--- src/rtl/present_encryptor_ctrl.sv ---
// present_encryptor_ctrl: sequencer for the PRESENT-80 encryptor core.
// Caches a key, reloads it before every block, then loads the plaintext,
// waits out the core rounds and holds the ciphertext until it is taken.
//
// Ports:
//   clk_i, rst_i                 clock, synchronous active-high reset
//   key_i/key_valid_i/key_ready_o   80-bit key handshake from host
//   pt_i/pt_valid_i/pt_ready_o      64-bit plaintext handshake from host
//   ct_o/ct_valid_o/ct_ready_i      64-bit ciphertext handshake to consumer
//   busy_o                       block in flight
//   core_data_o                  core data_i (key or zero-extended block)
//   core_key_load_o              core key_load strobe
//   core_data_load_o             core data_load strobe
//   core_data_i                  core data_o (ciphertext)

module present_encryptor_ctrl #(
   parameter int CORE_LAT = 31,
   parameter int CNT_W    = $clog2(CORE_LAT + 1)
) (
   input  logic        clk_i,
   input  logic        rst_i,
   input  logic [79:0] key_i,
   input  logic        key_valid_i,
   output logic        key_ready_o,
   input  logic [63:0] pt_i,
   input  logic        pt_valid_i,
   output logic        pt_ready_o,
   output logic [63:0] ct_o,
   output logic        ct_valid_o,
   input  logic        ct_ready_i,
   output logic        busy_o,
   output logic [79:0] core_data_o,
   output logic        core_key_load_o,
   output logic        core_data_load_o,
   input  logic [63:0] core_data_i
);

   typedef enum logic [2:0] {
      IDLE,
      LOADK,
      LOADD,
      RUN,
      DONE
   } state_e;

   localparam logic [CNT_W-1:0] CntLast = CNT_W'(CORE_LAT - 1);

   state_e           state_q, state_d;
   logic [CNT_W-1:0] cnt_q, cnt_d;
   logic             cached_q, cached_d;
   logic [79:0]      key_q, key_d;
   logic [63:0]      pt_q, pt_d;
   logic [63:0]      ct_q, ct_d;
   logic             ctv_q, ctv_d;

   logic             idle;
   logic             key_xfer;
   logic             pt_xfer;

   assign idle        = (state_q == IDLE);
   assign key_ready_o = idle;
   // A key arriving this cycle may unlock the block in the same cycle.
   assign pt_ready_o  = idle & (cached_q | key_valid_i);
   assign key_xfer    = key_valid_i & key_ready_o;
   assign pt_xfer     = pt_valid_i & pt_ready_o;

   assign busy_o     = ~idle;
   assign ct_o       = ct_q;
   assign ct_valid_o = ctv_q;

   always_ff @(posedge clk_i) begin
      if (rst_i) begin
         state_q  <= IDLE;
         cnt_q    <= '0;
         cached_q <= 1'b0;
         key_q    <= '0;
         pt_q     <= '0;
         ct_q     <= '0;
         ctv_q    <= 1'b0;
      end else begin
         state_q  <= state_d;
         cnt_q    <= cnt_d;
         cached_q <= cached_d;
         key_q    <= key_d;
         pt_q     <= pt_d;
         ct_q     <= ct_d;
         ctv_q    <= ctv_d;
      end
   end

   always_comb begin
      state_d          = state_q;
      cnt_d            = cnt_q;
      cached_d         = cached_q;
      key_d            = key_q;
      pt_d             = pt_q;
      ct_d             = ct_q;
      ctv_d            = ctv_q;
      core_data_o      = '0;
      core_key_load_o  = 1'b0;
      core_data_load_o = 1'b0;

      unique case (state_q)
         IDLE: begin
            if (key_xfer) begin
               key_d    = key_i;
               cached_d = 1'b1;
            end
            if (pt_xfer) begin
               pt_d    = pt_i;
               state_d = LOADK;
            end
         end
         // The core consumes its key register during the rounds,
         // so the cached key is pushed again for every block.
         LOADK: begin
            core_key_load_o = 1'b1;
            core_data_o     = key_q;
            state_d         = LOADD;
         end
         LOADD: begin
            core_data_load_o = 1'b1;
            core_data_o      = {16'h0, pt_q};
            cnt_d            = '0;
            state_d          = RUN;
         end
         RUN: begin
            cnt_d = cnt_q + CNT_W'(1);
            if (cnt_q == CntLast) begin
               ct_d    = core_data_i;
               ctv_d   = 1'b1;
               state_d = DONE;
            end
         end
         DONE: begin
            if (ct_ready_i) begin
               ctv_d   = 1'b0;
               state_d = IDLE;
            end
         end
         default: state_d = IDLE;
      endcase
   end

endmodule
--- config.mk ---
export PLATFORM = ihp-sg13g2
export DESIGN_NAME = present_encryptor_ctrl
export DESIGN_NICKNAME = d
export VERILOG_FILES = /design/src/rtl/present_encryptor_ctrl.sv
export SDC_FILE = /design/constraint.sdc
export NUM_CORES = 1
export LEC_CHECK = 0
export ABC_AREA = 0
export BUFFER_PORTS_ARGS = -buffer_cell sg13g2_buf_2
export CAP_MARGIN = 20
export CORE_MARGIN = 20
export CORE_UTILIZATION = 50
export DETAILED_ROUTE_END_ITERATION = 16
export PLACE_DENSITY = 0.76
export REMOVE_ABC_BUFFERS = 1
export SYNTH_ARGS = -nofsm -noshare
export SYNTH_HDL_FRONTEND = slang
export SYNTH_SLANG_ARGS = --single-unit
--- constraint.sdc ---
create_clock -name clk_i -period 2.3 [get_ports clk_i]
set_clock_uncertainty 0.15 [all_clocks]
set_input_delay 0.115 -clock clk_i [delete_from_list [all_inputs] [get_ports clk_i]]
set_output_delay 0.115 -clock clk_i [all_outputs]
set_load 0.02 [all_outputs]
--- ihp-sg13g2_excerpts/config.mk ---
# From ihp-sg13g2/config.mk (excerpt)
# The design's config.mk overrides what is set with ?=.
export DONT_USE_CELLS += \
sg13g2_lgcp_1 \
sg13g2_sighold \
sg13g2_slgcp_1 \
sg13g2_dfrbp_2
export IO_PLACER_V ?= Metal2
export IO_PLACER_H ?= Metal3
export MIN_ROUTING_LAYER    ?= Metal2
export MAX_ROUTING_LAYER    ?= Metal5
--- ihp-sg13g2_excerpts/tech.lef ---
# From ihp-sg13g2/lef/sg13g2_tech.lef (excerpt)
LAYER Metal1
  TYPE ROUTING ;
  DIRECTION HORIZONTAL ;
  PITCH 0.42 ;
  WIDTH 0.16 ;
END Metal1
LAYER Metal2
  TYPE ROUTING ;
  DIRECTION VERTICAL ;
  PITCH 0.48 ;
  WIDTH 0.20 ;
END Metal2
LAYER Metal3
  TYPE ROUTING ;
  DIRECTION HORIZONTAL ;
  PITCH 0.42 ;
  WIDTH 0.20 ;
END Metal3
LAYER Metal4
  TYPE ROUTING ;
  DIRECTION VERTICAL ;
  PITCH 0.48 ;
  WIDTH 0.20 ;
END Metal4
LAYER Metal5
  TYPE ROUTING ;
  DIRECTION HORIZONTAL ;
  PITCH 0.42 ;
  WIDTH 0.20 ;
END Metal5
# From ihp-sg13g2/lef/sg13g2_stdcell.lef (excerpt)
SITE CoreSite
  CLASS CORE ;
  SIZE 0.48 BY 3.78 ;
END CoreSite
--- ihp-sg13g2_excerpts/setRC.tcl ---
# From ihp-sg13g2/setRC.tcl (excerpt)
# Resistance in kohm and capacitance in pF, per um of wire. Final timing uses extracted values instead.
set_layer_rc -layer Metal2 -resistance 2.53519E-03 -capacitance 1.69121E-04
set_layer_rc -layer Metal3 -resistance 1.54329E-03 -capacitance 1.82832E-04
set_layer_rc -layer Metal4 -resistance 6.31424E-04 -capacitance 1.66454E-04
set_layer_rc -layer Metal5 -resistance 6.84051E-04 -capacitance 8.57431E-05
set_wire_rc -signal -resistance 2.07259E-03 -capacitance 1.73072E-04
set_wire_rc -clock -resistance 2.48603E-03 -capacitance 1.44812E-04
--- ihp-sg13g2_excerpts/cells.lib ---
/* An excerpt, not the whole library; the values are those that the flow read. Cells: for some kinds
   of gate, the type with the most total area after synthesis of run 1. It also covers part of the
   worst setup path after layout of run 1. Some of that path's arcs have their delay table, in full.
   Everything else is left out. */
/* ihp-sg13g2/lib/sg13g2_stdcell_typ_1p20V_25C.lib */
library (sg13g2_stdcell_typ_1p20V_25C) {
  delay_model : table_lookup;
  capacitive_load_unit (1,pf);
  leakage_power_unit : "1pW";
  time_unit : "1ns";
  voltage_unit : "1V";
  input_threshold_pct_fall : 50;
  input_threshold_pct_rise : 50;
  nom_temperature : 25;
  nom_voltage : 1.2;
  output_threshold_pct_fall : 50;
  output_threshold_pct_rise : 50;
  slew_lower_threshold_pct_fall : 20;
  slew_lower_threshold_pct_rise : 20;
  slew_upper_threshold_pct_fall : 80;
  slew_upper_threshold_pct_rise : 80;
  operating_conditions (sg13g2_stdcell_typ_1p20V_25C) {
    process : 1;
    temperature : 25;
    voltage : 1.2;
  }
  lu_table_template (TIMING_DELAY_7x7ds1) {
    variable_1 : input_net_transition;
    variable_2 : total_output_net_capacitance;
  }
  cell (sg13g2_a21oi_1) {
    area : 9.072;
    cell_leakage_power : 114.477;
    pin (Y) {
      direction : "output";
      function : "!((A1*A2)+B1)";
    }
    pin (A1) {
      direction : "input";
      capacitance : 0.00301392;
    }
    pin (A2) {
      direction : "input";
      capacitance : 0.00304949;
    }
    pin (B1) {
      direction : "input";
      capacitance : 0.00287829;
    }
  }
  cell (sg13g2_and2_1) {
    area : 9.072;
    pin (X) {
      direction : "output";
      function : "(A*B)";
      timing () {
        related_pin : "B";
        timing_sense : positive_unate;
        timing_type : combinational;
        cell_rise (TIMING_DELAY_7x7ds1) {
          index_1 ("0.0186, 0.0966, 0.174, 0.3294, 0.6408, 1.263, 2.5074");
          index_2 ("0.001, 0.0234, 0.039, 0.0648, 0.108, 0.18, 0.3");
          values ( \
            "0.0708644, 0.139707, 0.183297, 0.254913, 0.374553, 0.573992, 0.906072", \
            "0.101782, 0.171414, 0.21506, 0.286705, 0.406499, 0.60576, 0.938076", \
            "0.12286, 0.19369, 0.237393, 0.309169, 0.428788, 0.628273, 0.960245", \
            "0.153264, 0.226618, 0.270243, 0.341977, 0.461873, 0.661303, 0.993491", \
            "0.194895, 0.275986, 0.319144, 0.390797, 0.510158, 0.709518, 1.04161", \
            "0.249501, 0.343695, 0.388548, 0.460117, 0.57928, 0.778562, 1.11102", \
            "0.321032, 0.436225, 0.485923, 0.559083, 0.679413, 0.879465, 1.2122" \
          );
        }
      }
    }
    pin (A) {
      direction : "input";
      capacitance : 0.00254256;
    }
    pin (B) {
      direction : "input";
      capacitance : 0.00253612;
    }
  }
  cell (sg13g2_buf_2) {
    area : 9.072;
    pin (X) {
      direction : "output";
      function : "A";
      timing () {
        related_pin : "A";
        timing_sense : positive_unate;
        timing_type : combinational;
        cell_rise (TIMING_DELAY_7x7ds1) {
          index_1 ("0.0186, 0.0966, 0.174, 0.3294, 0.6408, 1.263, 2.5074");
          index_2 ("0.001, 0.0468, 0.078, 0.1296, 0.216, 0.36, 0.6");
          values ( \
            "0.0560683, 0.126202, 0.169967, 0.241918, 0.362315, 0.562233, 0.895548", \
            "0.0935084, 0.164723, 0.20844, 0.280341, 0.400506, 0.601202, 0.934418", \
            "0.117733, 0.190429, 0.234213, 0.306203, 0.42641, 0.626761, 0.960431", \
            "0.152792, 0.229717, 0.272788, 0.344359, 0.46425, 0.664215, 0.997503", \
            "0.200937, 0.287749, 0.330368, 0.401223, 0.520785, 0.719891, 1.05289", \
            "0.26609, 0.368462, 0.411913, 0.48229, 0.601108, 0.800279, 1.13212", \
            "0.354724, 0.48041, 0.528316, 0.600564, 0.719995, 0.917843, 1.24889" \
          );
        }
      }
    }
    pin (A) {
      direction : "input";
      capacitance : 0.00261926;
    }
  }
  cell (sg13g2_dfrbpq_1) {
    area : 48.9888;
    cell_leakage_power : 510.516;
    pin (Q) {
      direction : "output";
      function : "IQ";
    }
    pin (CLK) {
      direction : "input";
      capacitance : 0.00276968;
    }
    pin (D) {
      direction : "input";
      capacitance : 0.00141962;
    }
    pin (RESET_B) {
      direction : "input";
      capacitance : 0.00508666;
    }
    ff (IQ,IQN) {
      clear : "RESET_B'";
      clocked_on : "CLK";
      next_state : "D";
    }
  }
  cell (sg13g2_inv_1) {
    area : 5.4432;
    pin (Y) {
      direction : "output";
      function : "!(A)";
      timing () {
        related_pin : "A";
        timing_sense : negative_unate;
        timing_type : combinational;
        cell_rise (TIMING_DELAY_7x7ds1) {
          index_1 ("0.0186, 0.0966, 0.174, 0.3294, 0.6408, 1.263, 2.5074");
          index_2 ("0.001, 0.0234, 0.039, 0.0648, 0.108, 0.18, 0.3");
          values ( \
            "0.0205647, 0.0848969, 0.128137, 0.199515, 0.318905, 0.518173, 0.849492", \
            "0.0398334, 0.127379, 0.172342, 0.243951, 0.363448, 0.563548, 0.894211", \
            "0.0494593, 0.16103, 0.211237, 0.285953, 0.405855, 0.604919, 0.93662", \
            "0.06145, 0.213087, 0.276414, 0.363301, 0.491278, 0.693125, 1.02497", \
            "0.0755205, 0.288689, 0.374069, 0.487653, 0.64212, 0.86334, 1.20383", \
            "0.0904964, 0.386189, 0.508826, 0.663145, 0.869187, 1.1435, 1.52963", \
            "0.103076, 0.507299, 0.680755, 0.904929, 1.19043, 1.56201, 2.05537" \
          );
        }
      }
    }
    pin (A) {
      direction : "input";
      capacitance : 0.00286745;
    }
  }
  cell (sg13g2_nand2_1) {
    area : 7.2576;
    cell_leakage_power : 81.2456;
    pin (Y) {
      direction : "output";
      function : "!(A*B)";
    }
    pin (A) {
      direction : "input";
      capacitance : 0.00288593;
    }
    pin (B) {
      direction : "input";
      capacitance : 0.00297812;
    }
  }
}
=== The excerpt's cells in the synthesized netlist of run 1 ===
{| class="wikitable"
|+ Cells by type
! library cell !! number !! area (µm²)
|-
| dfrbpq_1 || 218 || 10679.6
|-
| nand2_1 || 357 || 2591.0
|-
| a21oi_1 || 212 || 1923.3
|-
| inv_1 || 68 || 370.1
|-
| buf_2 || 22 || 199.6
|-
| and2_1 || 20 || 181.4
|-
| types not in the excerpt (22) || 235 || 2679.3
|-
| total || 1132 || 18624.2
|}

=== Worst setup path after layout of run 1, arc by arc ===
Extracted parasitics: loads include the wires, and delays are computed at the effective capacitance, not at the whole load.

* Path type: reg-to-output
* Clock arrival at the launching flip-flop: 0.3002 ns

{| class="wikitable"
|+ Arcs
! library cell !! arc !! edges !! input wire delay (ns) !! input slew (ns) !! load capacitance (pF) !! cell delay (ns) !! arrival at the output (ns)
|-
| dfrbpq_1 || CLK->Q || rise->fall || 0.0000 || 0.0271 || 0.0057 || 0.1699 || 0.4701
|-
| buf_1 || A->X || fall->fall || 0.0000 || 0.0270 || 0.0325 || 0.1317 || 0.6018
|-
| nor2b_1 || A->Y || fall->rise || 0.0004 || 0.1061 || 0.0285 || 0.2366 || 0.8388
|-
| and2_1 || B->X || rise->rise || 0.0001 || 0.2475 || 0.0236 || 0.2094 || 1.0482
|-
| buf_1 || A->X || rise->rise || 0.0002 || 0.1052 || 0.0477 || 0.2187 || 1.2672
|-
| buf_1 || A->X || rise->rise || 0.0012 || 0.1991 || 0.0471 || 0.2414 || 1.5098
|-
| a22oi_1 || B1->Y || rise->fall || 0.0008 || 0.1970 || 0.0071 || 0.1179 || 1.6285
|-
| inv_1 || A->Y || fall->rise || 0.0001 || 0.0853 || 0.0050 || 0.0522 || 1.6808
|-
| buf_2 || A->X || rise->rise || 0.0000 || 0.0404 || 0.0227 || 0.0997 || 1.7806
|}

* Arrival: 1.7809 ns
* Required time: 2.0350 ns
* Path slack: 0.2541 ns

==> results of run 1 <==
[power by group]
| group | internal [uW] | switching, uW |
|---|---|---|
| sequential | 5400 | 74.7 |
| clock | 1980 | 1110 |
| combinational | 502 | 616 |
| total | 7880 | 1800 |
[worst min-delay path by stage]
stage,to,slack [ps],depth (start not counted)
finish,state_q[2],70,4
global route,state_q[2],60,4
detailed placement,ct_o[39],140,2
floorplan,cached_q,20,1
CTS,state_q[2],30,4
global placement,ct_o[39],130,3
[cell families (layout without fill, tap and decap cells)]
kind of cell           after synthesis  count (layout)
AND/OR/NAND/NOR                    468             468
buffers and inverters              162             820
other                                1             218
multiplexers                         1               1
flip-flops                         218             218
XOR/XNOR                             3               3
AO/OA/AOI/OAI                      279             279
[Yosys cell counts (2+ instances only)]
cell / n
nand2b_1: 65
nand4_1: 2
and3_1: 3
nand2_1: 357
inv_1: 68
a21oi_1: 212
nand3b_1: 2
dfrbpq_1: 218
nor2_1: 4
and2_1: 20
o21ai_1: 2
buf_1: 28
nor3_1: 8
buf_4: 22
nor2b_1: 2
xor2_1: 3
a22oi_1: 64
buf_8: 21
buf_2: 22
[flip-flops by register name (all words and copies together), names as in the netlist]
signal / flops
key_q: 80
ct_o: 64
pt_q: 64
cnt_q: 5
state_q: 3
cached_q: 1
ct_valid_o: 1
[per-stage QoR]
step                instance area [sq um]  util, %  setup slack, ps
detailed placement                  23400     64.3              608
finish                              28300     77.7              254
global placement                    23400     64.3              634
global route                        28300     77.7              106
CTS                                 28300     77.7              263
floorplan                           19000        -            -1150
[cell type report]
| cell class | instances | area (sq um) | share of cell area (%) |
|---|---|---|---|
| Clock buffer | 34 | 1430 | 5.07 |
| Multi-Input combinational cell | 751 | 6340 | 22.5 |
| Inverter | 69 | 377 | 1.34 |
| Tie cell | 218 | 1580 | 5.60 |
| Sequential cell | 218 | 10700 | 37.8 |
| Timing Repair Buffer | 717 | 7840 | 27.7 |
[worst reg2reg max path: cells and delay by family, from the launching register on]
kind            cells  stage delay, ps
flops               1             170
buf+inv             4             890
simple gates        3             640
compound gates      1              60
[per-layer routing]
metal,GRT usage [%],share of wire (%),vias to the layer above
Metal1,-,-,5392
Metal2,33.9,50,5168
Metal3,19.7,42,577
Metal4,1.32,7.4,8
Metal5,0,0.053,-
[cells in the final DEF (no fill, tap or decap), types with 4 or more instances in the layout]
cell / count
nor2_1: 4
nor3_1: 8
nand2b_1: 65
a22oi_1: 64
and2_1: 20
buf_2: 376
inv_1: 68
buf_8: 7
buf_16: 29
dlygate4sd3_1: 211
a21oi_1: 212
nand2_1: 357
tiehi: 218
dfrbpq_1: 218
buf_1: 127
==> metrics.csv, run 1 <==
metric;value;unit
Hold WS;67.0;ps
gr ovfl total;0;
CP bufs+invs;5;
CP Launch Point;state_q[2];
maximum vdd drop;7560;uV
Syn-to-layout area delta;51.7;%
Slew HR;80.6;%
Clock Latency Late Sink;300;ps
fmax;489;MHz
XOR/XNOR Fraction of Synth Area;0.234;%
CP arrival;1780;ps
Total GRT Usage;13.3;%
synthesized area;18600;sq um
fillcell total;1357;
Final Power;9690;uW
final setup vio count;0;
Post-DP HPWL;37900;microns
Well Taps;0;
Worst Setup Path Type;register to output port;
number of global-route vias before repair;10949;
mux contribution to synthesized area;0.0974;%
max-fanout violation count;0;
chip width;233;microns
drt pass-1 iters;5;
commonest register cell after synthesis;dfrbpq_1;
IO buf count;362;
status;complete, no violations;
vias per cell;5.55;
root buffer cell;buf_8;
CTS Hold Bufs;211;
period utilization;89.0;%
max-cap violations;0;
Metal2 WL;28600;microns
Synth Instances;1132;
postcts setup bufs;0;
Critical-path top delay cell;nor2b_1;
Slew Viols, Final;0;
Worst-path clk slew;30;ps
minimum clock period;2050;ps
# DRC;0;
Core Area;36400;sq um
routed wire length;56900;microns
# rows;50;
# diodes;0;
simple-gate share of the synthesized area;19.5;%
setup slack, reg-to-reg;270;ps
initial antenna violation count;0;
main combinational cell family by area after synthesis;simple AND/OR/NAND/NOR gates;
clk buf depth;3;
CP top delay family;buffers and inverters;
post-synthesis sequential area ratio;57.3;%
Req. time, crit path;2040;ps
reg2reg start;state_q[2];
initial core utilization;51.2;%
CP Capture Point;core_data_o[41];
share of cells above drive strength 1;20.7;%
RSZ-0062 raised after global routing;no;
CTS tree;done;
CTS buffer count;33;
Synth area leaders;dfrbpq_1 57%, nand2_1 14%, a21oi_1 10%, a22oi_1 3.7%, nand2b_1 3.2%;
Yosys top cell area share;57.3;%
CP max stage delay;240;ps
Netlist cell types;28;
first-pass GRT wire length;83200;microns
Cells after DPL;1762;
RR Endpoint;ct_o[39];
CP endpoint kind;output port;
WL Metal3;24100;microns
Yosys warnings;1;
Critical Path Most Common Cell;buf_1;
Worst Tran Pin Value;486;ps
Final Hold Viols;0;
Die ar.;54300;sq um
htree depth;2;
final non-filler cell total;2007;
Crit Path Max Fanout;8;
register bit total from synthesis;218;
DRC violation total after the first TritonRoute iteration;919;
Compound-Gate Fraction of Synth Area;14.2;%
synthesized area per cell;16.5;sq um
area leader, netlist;dfrbpq_1;
Cell Chain, Critical Path;buf_1 > nor2b_1 > and2_1 > buf_1 > buf_1 > a22oi_1 > inv_1 > buf_2;
io pins;363;
Final GP Congestion;0.638;
Critical Path Start Type;register;
Metal4 wire length;4190;microns
setup TNS;0;ps
worst r2r path cells;8;
largest net degree at the start of global routing;9;
Hold Startpoint;pt_valid_i;
PD cells;343;nW/um^2
Layout Nets;2221;
Post-CTS Resized;0;
Hold WC Path Type;primary input to register;
DR vias;11145;
WL/cell;28.4;microns
leak pwr;0.763;uW
die height;233;microns
ANT nets after route;0;
Sink Count;218;
Levels on crit path;8;
Power figures use the tool's default switching activity.
==> inputs of run 2 (changes only) <==
--- a/config.mk
+++ b/config.mk
@@ -9,9 +9,9 @@
 export BUFFER_PORTS_ARGS = -buffer_cell sg13g2_buf_2
 export CAP_MARGIN = 20
 export CORE_MARGIN = 20
-export CORE_UTILIZATION = 50
+export CORE_UTILIZATION = 56
 export DETAILED_ROUTE_END_ITERATION = 16
-export PLACE_DENSITY = 0.76
+export PLACE_DENSITY = 0.84
 export REMOVE_ABC_BUFFERS = 1
 export SYNTH_ARGS = -nofsm -noshare
 export SYNTH_HDL_FRONTEND = slang
==> run 2 against run 1 <==
Via count grew 8.7%. First-iteration DRC count grew 5.8%. Cell area grew 0.13%. Maximum frequency shrank 2.8%. Sequential power is essentially flat. Die area shrank 8.9%. Power grew 0.94%. Largest cell class unchanged. Highest routed layer unchanged.
==> metrics.csv, run 2 (same netlist as run 1, synthesis figures left out) <==
metric;value;unit
Post-DP HPWL;39100;microns
max-cap violations;0;
final setup vio count;0;
WL/cell;31.8;microns
maximum vdd drop;6480;uV
ANT nets after route;0;
initial core utilization;57.6;%
period utilization;91.5;%
Metal4 wire length;6940;microns
Worst Setup Path Type;register to output port;
IO buf count;362;
max-fanout violation count;0;
# rows;47;
Critical Path Most Common Cell;buf_1;
number of global-route vias before repair;11742;
fillcell total;892;
postcts setup bufs;0;
chip width;222;microns
Crit Path Max Fanout;8;
largest net degree at the start of global routing;9;
initial antenna violation count;0;
CTS buffer count;33;
htree depth;2;
CP arrival;1840;ps
Critical Path Start Type;register;
leak pwr;0.539;uW
RSZ-0062 raised after global routing;no;
CP bufs+invs;5;
CP top delay family;buffers and inverters;
Final GP Congestion;0.636;
Most flops, register;key_q;
Slew HR;77.0;%
status;complete, no violations;
Layout Nets;2226;
CTS tree;done;
vias per cell;6.02;
Hold WC Path Type;primary input to register;
Worst-path clk slew;30;ps
CP max stage delay;250;ps
Hold WS;18.6;ps
most frequent cells in the layout;367 x buf_2, 357 x nand2_1, 218 x dfrbpq_1, 218 x tiehi;
Clock Latency Late Sink;300;ps
fmax;475;MHz
PD cells;346;nW/um^2
# diodes;0;
share of cells above drive strength 1;20.3;%
DRC violation total after the first TritonRoute iteration;972;
io pins;363;
Worst Tran Pin Value;576;ps
Req. time, crit path;2040;ps
Syn-to-layout area delta;51.9;%
# DRC;0;
Core Area;32300;sq um
Critical-path top delay cell;and2_2;
routed wire length;64000;microns
commonest non-fill, non-tap cell in the layout;buf_2;
DR vias;12112;
Metal2 WL;31100;microns
setup TNS;0;ps
clk buf depth;3;
minimum clock period;2100;ps
gr ovfl total;0;
Sink Count;218;
first-pass GRT wire length;92900;microns
Final Hold Viols;0;
Well Taps;0;
Cell Chain, Critical Path;buf_1 > nor2b_1 > and2_2 > buf_1 > buf_1 > a22oi_1 > inv_1 > buf_2;
root buffer cell;buf_8;
CP endpoint kind;output port;
Slew Viols, Final;0;
Total GRT Usage;16.7;%
Die ar.;49500;sq um
drt pass-1 iters;5;
fin util;87.5;%
die height;222;microns
WL Metal3;25800;microns
max FFs per register;80;
==> run 2: cell types whose count changed in the layout (fill, tap and decap cells not counted) <==
cell	previous run	this run
buf_2	376	367
and2_2	0	1
buf_4	1	2
and2_1	20	19
buf_1	127	139
dlygate4sd3_1	211	212
==> run 2: worst paths after layout <==
check	slack [ps]	end	start	depth (start not counted)
hold / removal	20	key_q[71]	key_valid_i	4
hold reg to reg	150	key_q[77]	key_q[77]	2
setup reg to reg	300	key_q[26]	state_q[2]	9
setup / recovery	200	core_data_o[34]	state_q[2]	8
==> run 2: area by class of cell <==
cell class | count | area (sq um) | area share, %
timing repair buffer | 722 | 7880 | 27.8
tie | 218 | 1580 | 5.59
sequential | 218 | 10700 | 37.7
multi-input combinational | 751 | 6350 | 22.4
clock buffer | 34 | 1430 | 5.07
inverter | 69 | 377 | 1.33
==> run 2: per-layer routing <==
layer   vias to the layer above  share of wire [%]  GRT usage (%)
Metal5                        -               0.12              0
Metal2                     5728                 49           43.2
Metal4                       16                 11           2.92
Metal3                      956                 40           23.3
Metal1                     5412                  -              -
==> run 2: worst min-delay path: stages <==
cell     delay [ps]
buf_2            70
and2_1          130
nand2_1          60
a21oi_1          50
==> run 2: power by group <==
part | switching [uW] | internal [uW]
Clock | 1140 | 1980
Combinational | 659 | 514
Sequential | 83.6 | 5400
Total | 1880 | 7900
==> run 2: metrics by stage <==
stage                     power (uW)  setup slack (ps)  cell area [sq um]  std cells
after floorplan                 5910             -1150              19000       1256
after global placement          6340               625              23400       1761
after detailed placement        6370               540              23400       1766
after CTS                       9630               210              28300       2012
after global routing           10000              72.2              28300       2012
final                           9780               196              28300       2012
==> run 2: repair_timing <==
action / CTS / global route
hold buffers: 212 / 0
hold endpoints to repair: 210 / 0
resized for setup: 0 / 1
setup endpoints to repair: 0 / 1
